$ cat config.mk
export PLATFORM = ihp-sg13g2
export DESIGN_NAME = serial_subtractor
export DESIGN_NICKNAME = d
export VERILOG_FILES = /design/src/rtl/serial_sub_pkg.sv /design/src/rtl/full_subtractor.sv /design/src/rtl/serial_subtractor.sv
export SDC_FILE = /design/constraint.sdc
export NUM_CORES = 1
export LEC_CHECK = 0
export ABC_CLOCK_PERIOD_IN_PS = 950
export BUFFER_PORTS_ARGS = -buffer_cell sg13g2_buf_2
export CELL_PAD_IN_SITES_DETAIL_PLACEMENT = 1
export CELL_PAD_IN_SITES_GLOBAL_PLACEMENT = 1
export CORE_MARGIN = 25
export CORE_UTILIZATION = 35
export DETAILED_ROUTE_END_ITERATION = 8
export HOLD_SLACK_MARGIN = 0.02
export PLACE_DENSITY_LB_ADDON = 0.1
export SLEW_MARGIN = 10
export SYNTH_ARGS = -nofsm -noshare
export SYNTH_HDL_FRONTEND = slang
export SYNTH_SLANG_ARGS = --single-unit
export TNS_END_PERCENT = 30
$ cat constraint.sdc
create_clock -name clk -period 0.95 [get_ports clk]
set_clock_uncertainty 0.2 [all_clocks]
set_input_delay 0.1425 -clock clk [delete_from_list [all_inputs] [get_ports clk]]
set_output_delay 0.1425 -clock clk [all_outputs]
set_load 0.05 [all_outputs]
$ cat src/rtl/serial_sub_pkg.sv
// rtl/serial_sub_pkg.sv - state encoding shared by the serial subtractor
package serial_sub_pkg;

   localparam logic [1:0] IDLE_ENC = 2'b00;
   localparam logic [1:0] RUN_ENC  = 2'b01;
   localparam logic [1:0] DONE_ENC = 2'b10;

   typedef enum logic [1:0] {
      IDLE = IDLE_ENC,
      RUN  = RUN_ENC,
      DONE = DONE_ENC
   } state_e;

endpackage

$ cat src/rtl/full_subtractor.sv
// rtl/full_subtractor.sv - combinational 1-bit full-subtractor cell
module full_subtractor (
   input  logic x,
   input  logic y,
   input  logic bin,
   output logic d,
   output logic bout
);

   assign d    = x ^ y ^ bin;
   assign bout = (~x & y) | (~(x ^ y) & bin);

endmodule

$ cat src/rtl/serial_subtractor.sv
// rtl/serial_subtractor.sv - bit-serial a - b, LSB first, with request/response handshakes
module serial_subtractor
   import serial_sub_pkg::*;
#(
   parameter int WIDTH = 8
) (
   input  logic             clk,
   input  logic             rst_n,
   input  logic             start_valid,
   output logic             start_ready,
   input  logic [WIDTH-1:0] a,
   input  logic [WIDTH-1:0] b,
   output logic             done_valid,
   input  logic             done_ready,
   output logic [WIDTH-1:0] diff,
   output logic             borrow_out,
   output logic             ovf,
   output logic             busy
);

   localparam int CW = $clog2(WIDTH);
   localparam logic [CW-1:0] LAST_CNT = CW'(WIDTH - 1);

   state_e           state_q, state_d;
   logic [WIDTH-1:0] a_sh_q, a_sh_d;
   logic [WIDTH-1:0] b_sh_q, b_sh_d;
   logic [WIDTH-1:0] diff_sh_q, diff_sh_d;
   logic             borrow_q, borrow_d;
   logic [CW-1:0]    cnt_q, cnt_d;
   logic             a_msb_q, a_msb_d;
   logic             b_msb_q, b_msb_d;
   logic             start_ready_q, start_ready_d;
   logic             done_valid_q, done_valid_d;
   logic             busy_q, busy_d;
   logic             cell_d, cell_bout;

   full_subtractor u_cell (
      .x    (a_sh_q[0]),
      .y    (b_sh_q[0]),
      .bin  (borrow_q),
      .d    (cell_d),
      .bout (cell_bout)
   );

   always_comb begin
      state_d   = state_q;
      a_sh_d    = a_sh_q;
      b_sh_d    = b_sh_q;
      diff_sh_d = diff_sh_q;
      borrow_d  = borrow_q;
      cnt_d     = cnt_q;
      a_msb_d   = a_msb_q;
      b_msb_d   = b_msb_q;
      case (state_q)
         IDLE: begin
            if (start_valid && start_ready_q) begin
               a_sh_d   = a;
               b_sh_d   = b;
               borrow_d = 1'b0;
               cnt_d    = '0;
               a_msb_d  = a[WIDTH-1];
               b_msb_d  = b[WIDTH-1];
               state_d  = RUN;
            end
         end
         RUN: begin
            // Result bits enter at the top so the LSB lands at bit 0 after WIDTH shifts.
            diff_sh_d = {cell_d, diff_sh_q[WIDTH-1:1]};
            a_sh_d    = a_sh_q >> 1;
            b_sh_d    = b_sh_q >> 1;
            borrow_d  = cell_bout;
            cnt_d     = cnt_q + 1'b1;
            if (cnt_q == LAST_CNT) begin
               state_d = DONE;
            end
         end
         DONE: begin
            if (done_ready) begin
               state_d = IDLE;
            end
         end
         default: state_d = IDLE;
      endcase
      start_ready_d = (state_d == IDLE);
      done_valid_d  = (state_d == DONE);
      busy_d        = (state_d != IDLE);
   end

   always_ff @(posedge clk or negedge rst_n) begin
      if (!rst_n) begin
         state_q       <= IDLE;
         a_sh_q        <= '0;
         b_sh_q        <= '0;
         diff_sh_q     <= '0;
         borrow_q      <= 1'b0;
         cnt_q         <= '0;
         a_msb_q       <= 1'b0;
         b_msb_q       <= 1'b0;
         start_ready_q <= 1'b1;
         done_valid_q  <= 1'b0;
         busy_q        <= 1'b0;
      end else begin
         state_q       <= state_d;
         a_sh_q        <= a_sh_d;
         b_sh_q        <= b_sh_d;
         diff_sh_q     <= diff_sh_d;
         borrow_q      <= borrow_d;
         cnt_q         <= cnt_d;
         a_msb_q       <= a_msb_d;
         b_msb_q       <= b_msb_d;
         start_ready_q <= start_ready_d;
         done_valid_q  <= done_valid_d;
         busy_q        <= busy_d;
      end
   end

   assign start_ready = start_ready_q;
   assign done_valid  = done_valid_q;
   assign busy        = busy_q;
   assign diff        = diff_sh_q;
   assign borrow_out  = borrow_q;
   assign ovf         = (a_msb_q != b_msb_q) & (diff_sh_q[WIDTH-1] != a_msb_q);

endmodule

==> impl_metrics.py, run 1 <==
metrics = {
    "detailed_routing": {
        "wl_per_cell_um": 23.7,
        "ant_nets": 0,
        "dr.pass1.iters": 4,
        "drtIter0Drc": 81,
        "viasPerCell": 5.20,
        "drcViolationCount": 0,
        "dr_total_vias": 1270,
        "drt_wl_total_um": 5770,
    },
    "logic_synthesis": {
        "synth_mux_area_frac": 0.0525,
        "ys_seq_elements": 34,
        "synth_top_cells_by_area": "dfrbpq_1 (59%), a221oi_1 (8.3%), inv_1 (7.0%), mux2_1 (4.5%), nor2_1 (3.9%)",
        "syn-num-nets": 171,
        "synth_top_area_share": 0.595,
        "ys_warn_count": 1,
        "syn-cell-area_sq_um": 2800,
        "yosysSeqAreaShare": 0.595,
        "postSynthAreaPerCell_sq_um": 18.5,
        "post_synth_and_or_nand_nor_area_fraction": 0.110,
        "yosysTopAreaCell": "dfrbpq_1",
        "synth-compound-area-share": 0.131,
        "synth_xor_area_frac": 0.0104,
        "synth.distinct_cells": 24,
        "synth_comb_area_leader": "compound AO/OA/AOI/OAI gates",
        "synthCells": 151,
    },
    "floorplanning": {
        "tap-cell-count": 0,
        "coreArea_sq_um": 7720,
        "die_h_um": 139,
        "io_pins": 33,
        "rows": 23,
        "start_util": 0.363,
        "die_x_um": 139,
        "die-area_sq_um": 19400,
    },
    "placed_design": {
        "gp_congestion": 0.484,
        "placed_cell_area_sq_um": 3330,
        "numPlacedInstances": 201,
        "pre_cts_slack_ns": -0.110,
        "dp_hpwl_um": 4340,
        "port_buffers": 32,
    },
    "outcome": {
        "violations": "setup timing",
        "outcome": "finished with violations",
    },
    "layout": {
        "layout-drive-gt1-share": 0.320,
        "diodes": 0,
        "final_common_cell": "inv_1",
        "area_growth_pct": 48.5,
        "final_area_sq_um": 4160,
        "final_cell_mix": "inv_1 (40), buf_2 (30), dfrbpq_1 (28)",
        "n_fill_cell": 499,
        "final_nets": 260,
        "layoutNonFillerInstCount": 244,
    },
    "timing": {
        "fin_crit_sh": 1.10,
        "setup_viol": 22,
        "setup_ws_ns": -0.0958,
        "worstMarginPinSlew_ns": 0.179,
        "fmaxAchievable_mhz": 956,
        "hold_ws_ns": 0.0565,
        "slew_headroom": 0.929,
        "hold_viol_final": 0,
        "rsz0062_at_grt": "true",
        "min_period_ns": 1.05,
        "slew_viol_final": 0,
        "drv_fanout": 0,
    },
    "grt": {
        "grt_pass1_vias": 1468,
        "overflow": 0,
        "grt_first_pass_wirelength_um": 9440,
        "grt_max_degree": 9,
        "antenna_found_initial": 0,
        "grt_usage": 0.0441,
    },
    "worst_setup_path": {
        "critPathKind": "flip-flop to output port",
        "cpPeakStageDelay_ns": 0.20,
        "cp_max_fo": 3,
        "critical_path.cell_chain": "nor3_2, nand2b_1, buf_8",
        "crit_path_top_delay_cell": "dfrbpq_2",
        "worstPathRequired_ns": 0.61,
        "arrival_ns": 0.70,
        "endpoint_kind": "output port",
        "path_buf_inv": 1,
        "cp_top_family": "flip-flops",
        "worst_setup_path_start_kind": "flip-flop",
    },
    "clock_tree": {
        "root_buffer": "buf_4",
        "clk_latency_ns": 0.22,
        "cts.sinks": 34,
        "clockBufferDepth": 2,
        "cts_buffers": 9,
        "clk_pin_slew_ns": 0.04,
        "cts_tree": "done",
        "h-tree-depth": 3,
    },
    "power_and_ir_drop": {
        "finalPower_w": 0.00676,
        "powerDensity_nw_per_um2": 1630,
        "irDropWorstVdd_v": 0.0100,
        "p_leak_nw": 239,
    },
    "hold_path": {
        "hp-class": "input port to asynchronous set/reset pin",
    },
    "flow_run": {
        "max_cap_viol_count": 0,
    },
}
-- registers in the layout, indices dropped and copies added (netlist names) --
name	flops
a_msb_q	1
a_sh_q	8
b_msb_q	1
b_sh_q	8
borrow_out	1
busy	1
cnt_q	3
diff	8
done_valid	1
start_ready	1
state_q	1
-- cell type report --
cell class | instances | area (sq um) | area share
flip-flops and latches | 34 | 1680 | 0.403
multi-input cells | 75 | 860 | 0.207
clock buffers | 9 | 131 | 0.0314
clock inverters | 6 | 32.7 | 0.00786
repair buffers | 84 | 1260 | 0.302
inverters | 36 | 200 | 0.0480
-- through the flow --
| step | setup TNS [ns] | utilization |
|---|---|---|
| after floorplan | -2.02 | - |
| final | -1.10 | 0.538 |
| after detailed placement | -1.68 | 0.431 |
| after global routing | -2.91 | 0.538 |
| after CTS | -1.15 | 0.518 |
| after global placement | -1.40 | 0.431 |
-- cell usage after synthesis --
library cell,number
buf_4,1
o21ai_1,7
buf_2,2
dfrbpq_1,34
nand2b_1,2
mux2_2,1
and3_1,1
nor3_1,2
a21oi_1,2
inv_1,36
or3_1,2
buf_8,2
a221oi_1,16
xnor2_1,2
nor2_1,15
nor2_2,1
nand2_1,6
nor2b_2,2
mux2_1,7
a21o_1,3
nand3_1,4
and2_1,1
a21oi_2,1
buf_1,1
-- power by group --
| part | total, W | internal (W) | switching, W |
|---|---|---|---|
| clock network | 0.000714 | 0.000365 | 0.000348 |
| logic | 0.00285 | 0.00158 | 0.00127 |
| registers | 0.00320 | 0.00289 | 0.000307 |
| total | 0.00676 | 0.00483 | 0.00193 |
-- what timing repair did --
action | 4_1_cts | 5_1_grt
hold endpoints to repair | 24 | 0
hold buffers | 19 | 0
setup buffers | 11 | 0
cloned | 0 | 0
setup endpoints to repair | 37 | 44
pin swaps | 2 | 8
gates resized for setup | 24 | 21
-- final timing paths --
kind                                       start                     to  slack (ns)  cells past startpoint
max                          diff[7]$_DFFE_PN0P_                    ovf        -0.1                      3
min                                        rst_n   cnt_q[1]$_DFFE_PN0P_        0.06                      2
max reg2reg                 state_q[0]$_DFF_PN0_  b_sh_q[3]$_DFFE_PN0P_       -0.08                      4
min reg2reg                b_sh_q[6]$_DFFE_PN0P_  b_sh_q[6]$_DFFE_PN0P_        0.10                      2
max in group asynchronous                  rst_n    diff[3]$_DFFE_PN0P_        0.05                      4
min in group clk           b_sh_q[6]$_DFFE_PN0P_  b_sh_q[6]$_DFFE_PN0P_        0.10                      2
-- cell families after synthesis --
| group | Yosys count |
|---|---|
| DFF | 34 |
| and+or+nand+nor | 36 |
| buffers and inverters | 42 |
| AOI/OAI and AO/OA | 29 |
| xor gates and xnor gates | 2 |
| muxes | 8 |
-- metal layers --
layer	track usage	vias up	routed length, um
Metal1	-	710	-
Metal2	0.113	555	3200
Metal3	0.0686	5	2530
Metal4	0	0	37
Metal5	0	-	0
Note: power is estimated with default switching activity, not from simulation.
==> run 2: changes to the inputs <==
Settings changed: PLACE_DENSITY from default to 0.75, PLACE_DENSITY_LB_ADDON 0.1 to default.
==> run 2 against run 1 <==
  * The flow still finishes with violations (setup timing)
  * Register-to-register slack worse by 0.02 ns
  * Utilization is 2.5 points higher
  * Sequential power hardly changed
  * Worst setup slack worse by 0.022 ns
  * First-iteration DRC count is 12% lower
  * Global-route usage is 0.13 points lower
  * Hold slack better by 0.043 ns
  * Final cell count is 4.5% higher
  * Critical path type unchanged
==> impl_metrics.py, run 2 (synthesis results as in run 1) <==
metrics = {
    "outcome": {
        "outcome": "finished with violations",
        "violations": "setup timing",
    },
    "detailed_routing": {
        "dr.pass1.iters": 4,
        "dr_wl_metal4_um": 170,
        "drt_wl_total_um": 6310,
        "wirelength_metal2_um": 3490,
        "drcViolationCount": 0,
        "wl_per_cell_um": 24.7,
        "viasPerCell": 5.18,
        "ant_nets": 0,
        "route.metal3.wl_um": 2650,
        "dr_total_vias": 1322,
        "drtIter0Drc": 71,
    },
    "timing": {
        "fin_crit_sh": 1.12,
        "tns_ns": -1.90,
        "rsz0062_at_grt": "true",
        "setup_viol": 34,
        "worstMarginPinSlew_ns": 0.164,
        "setup_ws_ns": -0.117,
        "slew_headroom": 0.935,
        "drv_fanout": 0,
        "fmaxAchievable_mhz": 937,
        "min_period_ns": 1.07,
        "hold_viol_final": 0,
        "slew_viol_final": 0,
    },
    "layout": {
        "layoutNonFillerInstCount": 255,
        "register_area_sq_um": 1670,
        "final_cell_mix": "inv_1 (41), dfrbpq_1 (29), buf_2 (29)",
        "n_fill_cell": 489,
        "diodes": 0,
        "final_common_cell": "inv_1",
        "area_growth_pct": 55.4,
        "multi_input_area_sq_um": 925,
        "final_nets": 271,
        "layout-drive-gt1-share": 0.380,
        "final_area_sq_um": 4350,
    },
    "worst_setup_path": {
        "path_buf_inv": 1,
        "worstPathRequired_ns": 0.61,
        "critical_path.cell_chain": "nor3_2, nand2b_2, buf_8",
        "r2r_setup_slack_ns": -0.10,
        "worst_setup_path_start_kind": "flip-flop",
        "r2r_cells": 6,
        "cpPeakStageDelay_ns": 0.20,
        "crit_path_top_delay_cell": "dfrbpq_2",
        "endpoint_kind": "output port",
        "arrival_ns": 0.72,
        "cp.depth": 3,
        "cp_top_family": "simple AND/OR/NAND/NOR gates",
        "cp_max_fo": 3,
        "critPathKind": "flip-flop to output port",
    },
    "placed_design": {
        "gp_congestion": 0.507,
        "dp_hpwl_um": 4180,
        "port_buffers": 32,
        "placed_cell_area_sq_um": 3300,
        "numPlacedInstances": 204,
    },
    "floorplanning": {
        "die_x_um": 139,
        "rows": 23,
        "tap-cell-count": 0,
        "start_util": 0.363,
        "io_pins": 33,
        "die_h_um": 139,
        "die-area_sq_um": 19400,
        "coreArea_sq_um": 7720,
    },
    "power_and_ir_drop": {
        "power_frac_clock": 0.100,
        "irDropWorstVdd_v": 0.00974,
        "intPower_w": 0.00510,
        "powerDensity_nw_per_um2": 1650,
        "combPwrFrac": 0.453,
        "p_leak_nw": 229,
        "power_switching_w": 0.00209,
        "power_frac_seq": 0.447,
        "netSwitchingFraction": 0.291,
        "finalPower_w": 0.00720,
    },
    "grt": {
        "overflow": 0,
        "grt_max_degree": 9,
        "grt_first_pass_wirelength_um": 9110,
        "antenna_found_initial": 0,
        "grt_pass1_vias": 1452,
        "grt_usage": 0.0427,
    },
    "clock_tree": {
        "clk_latency_ns": 0.22,
        "cts_tree": "done",
        "h-tree-depth": 3,
        "cts.sinks": 34,
        "root_buffer": "buf_4",
        "clockBufferDepth": 2,
        "clk_pin_slew_ns": 0.04,
        "cts_buffers": 9,
    },
    "hold_path": {
        "min_delay_path_depth": 2,
        "hp-class": "flip-flop to flip-flop",
    },
    "flow_run": {
        "max_cap_viol_count": 0,
    },
}
==> run 2: layer usage <==
| layer | global-route usage | part of all wire |
|---|---|---|
| Metal2 | 0.109 | 0.55 |
| Metal3 | 0.0668 | 0.42 |
| Metal5 | 0 | 0 |
| Metal4 | 0.000234 | 0.027 |
==> run 2: power by group through the flow <==
stage                     clock [W]  sequential (W)  combinational (W)
after floorplan                   0         0.00343            0.00125
after global placement            0         0.00315            0.00208
after detailed placement          0         0.00317            0.00212
after CTS                  0.000746         0.00319            0.00274
after global routing       0.000808         0.00328            0.00349
final                      0.000718         0.00322            0.00326
==> run 2: worst paths after layout <==
check / start / end
max: diff[7]$_DFFE_PN0P_ / ovf
min: b_sh_q[1]$_DFFE_PN0P_ / b_sh_q[0]$_DFFE_PN0P_
max reg2reg: done_valid$_DFF_PN0_ / b_sh_q[7]$_DFFE_PN0P_
min reg2reg: b_sh_q[1]$_DFFE_PN0P_ / b_sh_q[0]$_DFFE_PN0P_
max in group asynchronous: rst_n / busy$_DFF_PN0_
min in group asynchronous: rst_n / a_sh_q[5]$_DFFE_PN0P_
==> run 2: through the flow <==
| stage | setup WS [ns] | util | hold WS, ns |
|---|---|---|---|
| after CTS | -0.106 | 0.529 | 0.0737 |
| after global placement | -0.0598 | 0.427 | 0.0882 |
| after detailed placement | -0.0834 | 0.427 | 0.0922 |
| after floorplan | -0.121 | - | 0.0395 |
| final | -0.117 | 0.564 | 0.0996 |
| after global routing | -0.182 | 0.564 | 0.116 |
==> run 2: cell type report <==
type,instances,area share
inverters,36,0.0455
clock buffers,9,0.0300
clock inverters,6,0.00751
flip-flops and latches,34,0.385
multi-input cells,75,0.213
repair buffers,95,0.319
==> run 2: tightest hold or removal path, delay by kind of cell (launching register included) <==
family             cells  cell delay [ns]
AOI/OAI and AO/OA      1             0.03
DFF                    1             0.19
and+or+nand+nor        1             0.05
==> run 2: timing repair <==
| item | 4_1_cts | 5_1_grt |
|---|---|---|
| gates cloned | 0 | 0 |
| setup endpoints to repair | 29 | 54 |
| gates resized for setup | 37 | 33 |
| pin swaps | 6 | 9 |
| hold endpoints to repair | 25 | 0 |
| setup buffers | 15 | 7 |
| hold buffers | 18 | 0 |
==> run 3: changes to the inputs <==
Settings changed: ABC_CLOCK_PERIOD_IN_PS 950 to 1300, HOLD_SLACK_MARGIN 0.02 to default, PLACE_DENSITY 0.75 to 0.73.
Clock period 0.95 ns to 1.3 ns, I/O delays scaled along.
==> run 3 against run 2 <==
  * Register-to-register slack better by 0.24 ns
  * Combinational power fell by 56%
  * First-iteration DRC count down 30%
  * Global-route usage about the same
  * Hold slack got worse by 0.092 ns
  * Final cell count is 12% lower
  * Count of clock-buffer cells in the layout unchanged
  * Total power decreased by 41%
  * Wire length is 12% lower
  * Critical endpoint unchanged
  * The run now ends clean
==> impl_metrics.py, run 3 (synthesis results as in run 1) <==
metrics = {
    "outcome": {
        "outcome": "complete, no violations",
    },
    "floorplanning": {
        "start_util": 0.363,
        "die-area_sq_um": 19400,
        "rows": 23,
        "tap-cell-count": 0,
        "coreArea_sq_um": 7720,
        "die_h_um": 139,
        "die_x_um": 139,
        "io_pins": 33,
    },
    "power_and_ir_drop": {
        "p_leak_nw": 261,
        "irDropWorstVdd_v": 0.00828,
        "powerDensity_nw_per_um2": 1190,
    },
    "grt": {
        "grt_first_pass_wirelength_um": 8960,
        "overflow": 0,
        "grt_max_degree": 9,
        "grt_usage": 0.0424,
        "antenna_found_initial": 0,
        "grt_pass1_vias": 1374,
    },
    "timing": {
        "min_period_ns": 1.18,
        "setup_viol": 0,
        "hold_viol_final": 0,
        "tns_ns": 0,
        "drv_fanout": 0,
        "fin_crit_sh": 0.911,
        "slew_viol_final": 0,
        "slew_headroom": 0.914,
        "fmaxAchievable_mhz": 844,
        "worstMarginPinSlew_ns": 0.215,
        "rsz0062_at_grt": "false",
    },
    "worst_setup_path": {
        "reg2reg_from": "state_q[0]$_DFF_PN0_",
        "r2r_setup_slack_ns": 0.14,
        "r2r_cells": 4,
        "worstPathRequired_ns": 0.90,
        "r2r_end": "a_sh_q[1]$_DFFE_PN0P_",
        "worst_setup_path_start_kind": "flip-flop",
        "critPathKind": "flip-flop to output port",
        "cp_max_fo": 3,
        "arrival_ns": 0.79,
        "endpoint_kind": "output port",
    },
    "placed_design": {
        "gp_congestion": 0.512,
        "placed_cell_area_sq_um": 3120,
        "port_buffers": 32,
        "numPlacedInstances": 192,
        "dp_hpwl_um": 4150,
    },
    "layout": {
        "layoutNonFillerInstCount": 224,
        "layout-drive-gt1-share": 0.223,
        "final_common_cell": "inv_1",
        "area_growth_pct": 27.3,
        "final_area_sq_um": 3570,
        "final_cell_mix": "inv_1 (42), buf_2 (35), dfrbpq_1 (34)",
        "diodes": 0,
        "final_nets": 240,
    },
    "flow_run": {
        "max_cap_viol_count": 0,
    },
    "detailed_routing": {
        "dr.pass1.iters": 4,
        "drtIter0Drc": 50,
        "viasPerCell": 5.43,
        "dr_total_vias": 1216,
        "drt_wl_total_um": 5580,
        "wl_per_cell_um": 24.9,
        "drcViolationCount": 0,
        "ant_nets": 0,
    },
    "clock_tree": {
        "cts.sinks": 34,
        "cts_buffers": 9,
        "clk_pin_slew_ns": 0.04,
        "cts_resized": 0,
        "clk_latency_ns": 0.23,
        "clockBufferDepth": 2,
        "root_buffer": "buf_4",
        "cts_tree": "done",
        "h-tree-depth": 3,
        "post-cts-setup-buffer-count": 0,
    },
    "hold_path": {
        "min_delay_path_depth": 3,
        "hold_path_end": "busy$_DFF_PN0_",
        "min-delay-start": "done_ready",
        "hp-class": "input port to flip-flop",
    },
}
==> run 3: cell types whose count changed in the layout (fill, tap and decap cells not counted), moves of 5 or more <==
| cell | change |
|---|---|
| buf_8 | -26 |
| nor2_2 | -13 |
| nor2_1 | +13 |
| buf_2 | +6 |
| dfrbpq_1 | +5 |
| dfrbpq_2 | -5 |
| buf_1 | -7 |
==> run 3: final cells by class <==
type / count / area (sq um)
Clock buffer: 9 / 131
Clock inverter: 6 / 32.7
Fill cell: 525 / 4150
Inverter: 36 / 196
Multi-Input combinational cell: 75 / 851
Sequential cell: 34 / 1670
Timing Repair Buffer: 64 / 689
==> run 3: timing repair <==
item / CTS / global route
setup endpoints to repair: 0 / 0
hold buffers: 16 / 1
hold endpoints to repair: 18 / 2
==> run 3: critical path, cell delays in order (launching register included) <==
cell      delay (ns)
dfrbpq_1        0.17
inv_1           0.05
nor3_1          0.11
nand2b_1        0.09
buf_2           0.15
==> run 3: how the worst max path moves through the flow <==
stage,slack (ns),from,endpoint
3_5_place_dp,0.1,start_valid,a_sh_q[6]$_DFFE_PN0P_
4_1_cts,0.1,a_msb_q$_DFFE_PN0P_,ovf
3_3_place_gp,0.13,start_valid,a_sh_q[5]$_DFFE_PN0P_
2_1_floorplan,0.10,done_valid$_DFF_PN0_,diff[6]$_DFFE_PN0P_
6_report,0.12,a_msb_q$_DFFE_PN0P_,ovf
5_1_grt,0.02,a_msb_q$_DFFE_PN0P_,ovf
==> run 3: routing by layer <==
layer | GRT usage | vias to the layer above | wire (um)
Metal5 | 0 | - | 0
Metal3 | 0.0682 | 13 | 2500
Metal2 | 0.105 | 532 | 3040
Metal1 | - | 671 | -
Metal4 | 0 | 0 | 34
==> run 3: power by group <==
part           switching, W  internal, W  total, W
clock network      0.000258     0.000267  0.000526
registers          0.000203      0.00210   0.00230
logic              0.000837     0.000582   0.00142
==> run 3: metrics by stage <==
step	total power, W	utilization	setup WS (ns)	hold WS (ns)
after floorplan	0.00332	-	0.103	0.0716
after global placement	0.00367	0.405	0.134	0.0886
after detailed placement	0.00373	0.405	0.0952	0.0959
after CTS	0.00429	0.460	0.0994	0.00707
after global routing	0.00451	0.462	0.0216	0.00542
final	0.00424	0.462	0.115	0.00709
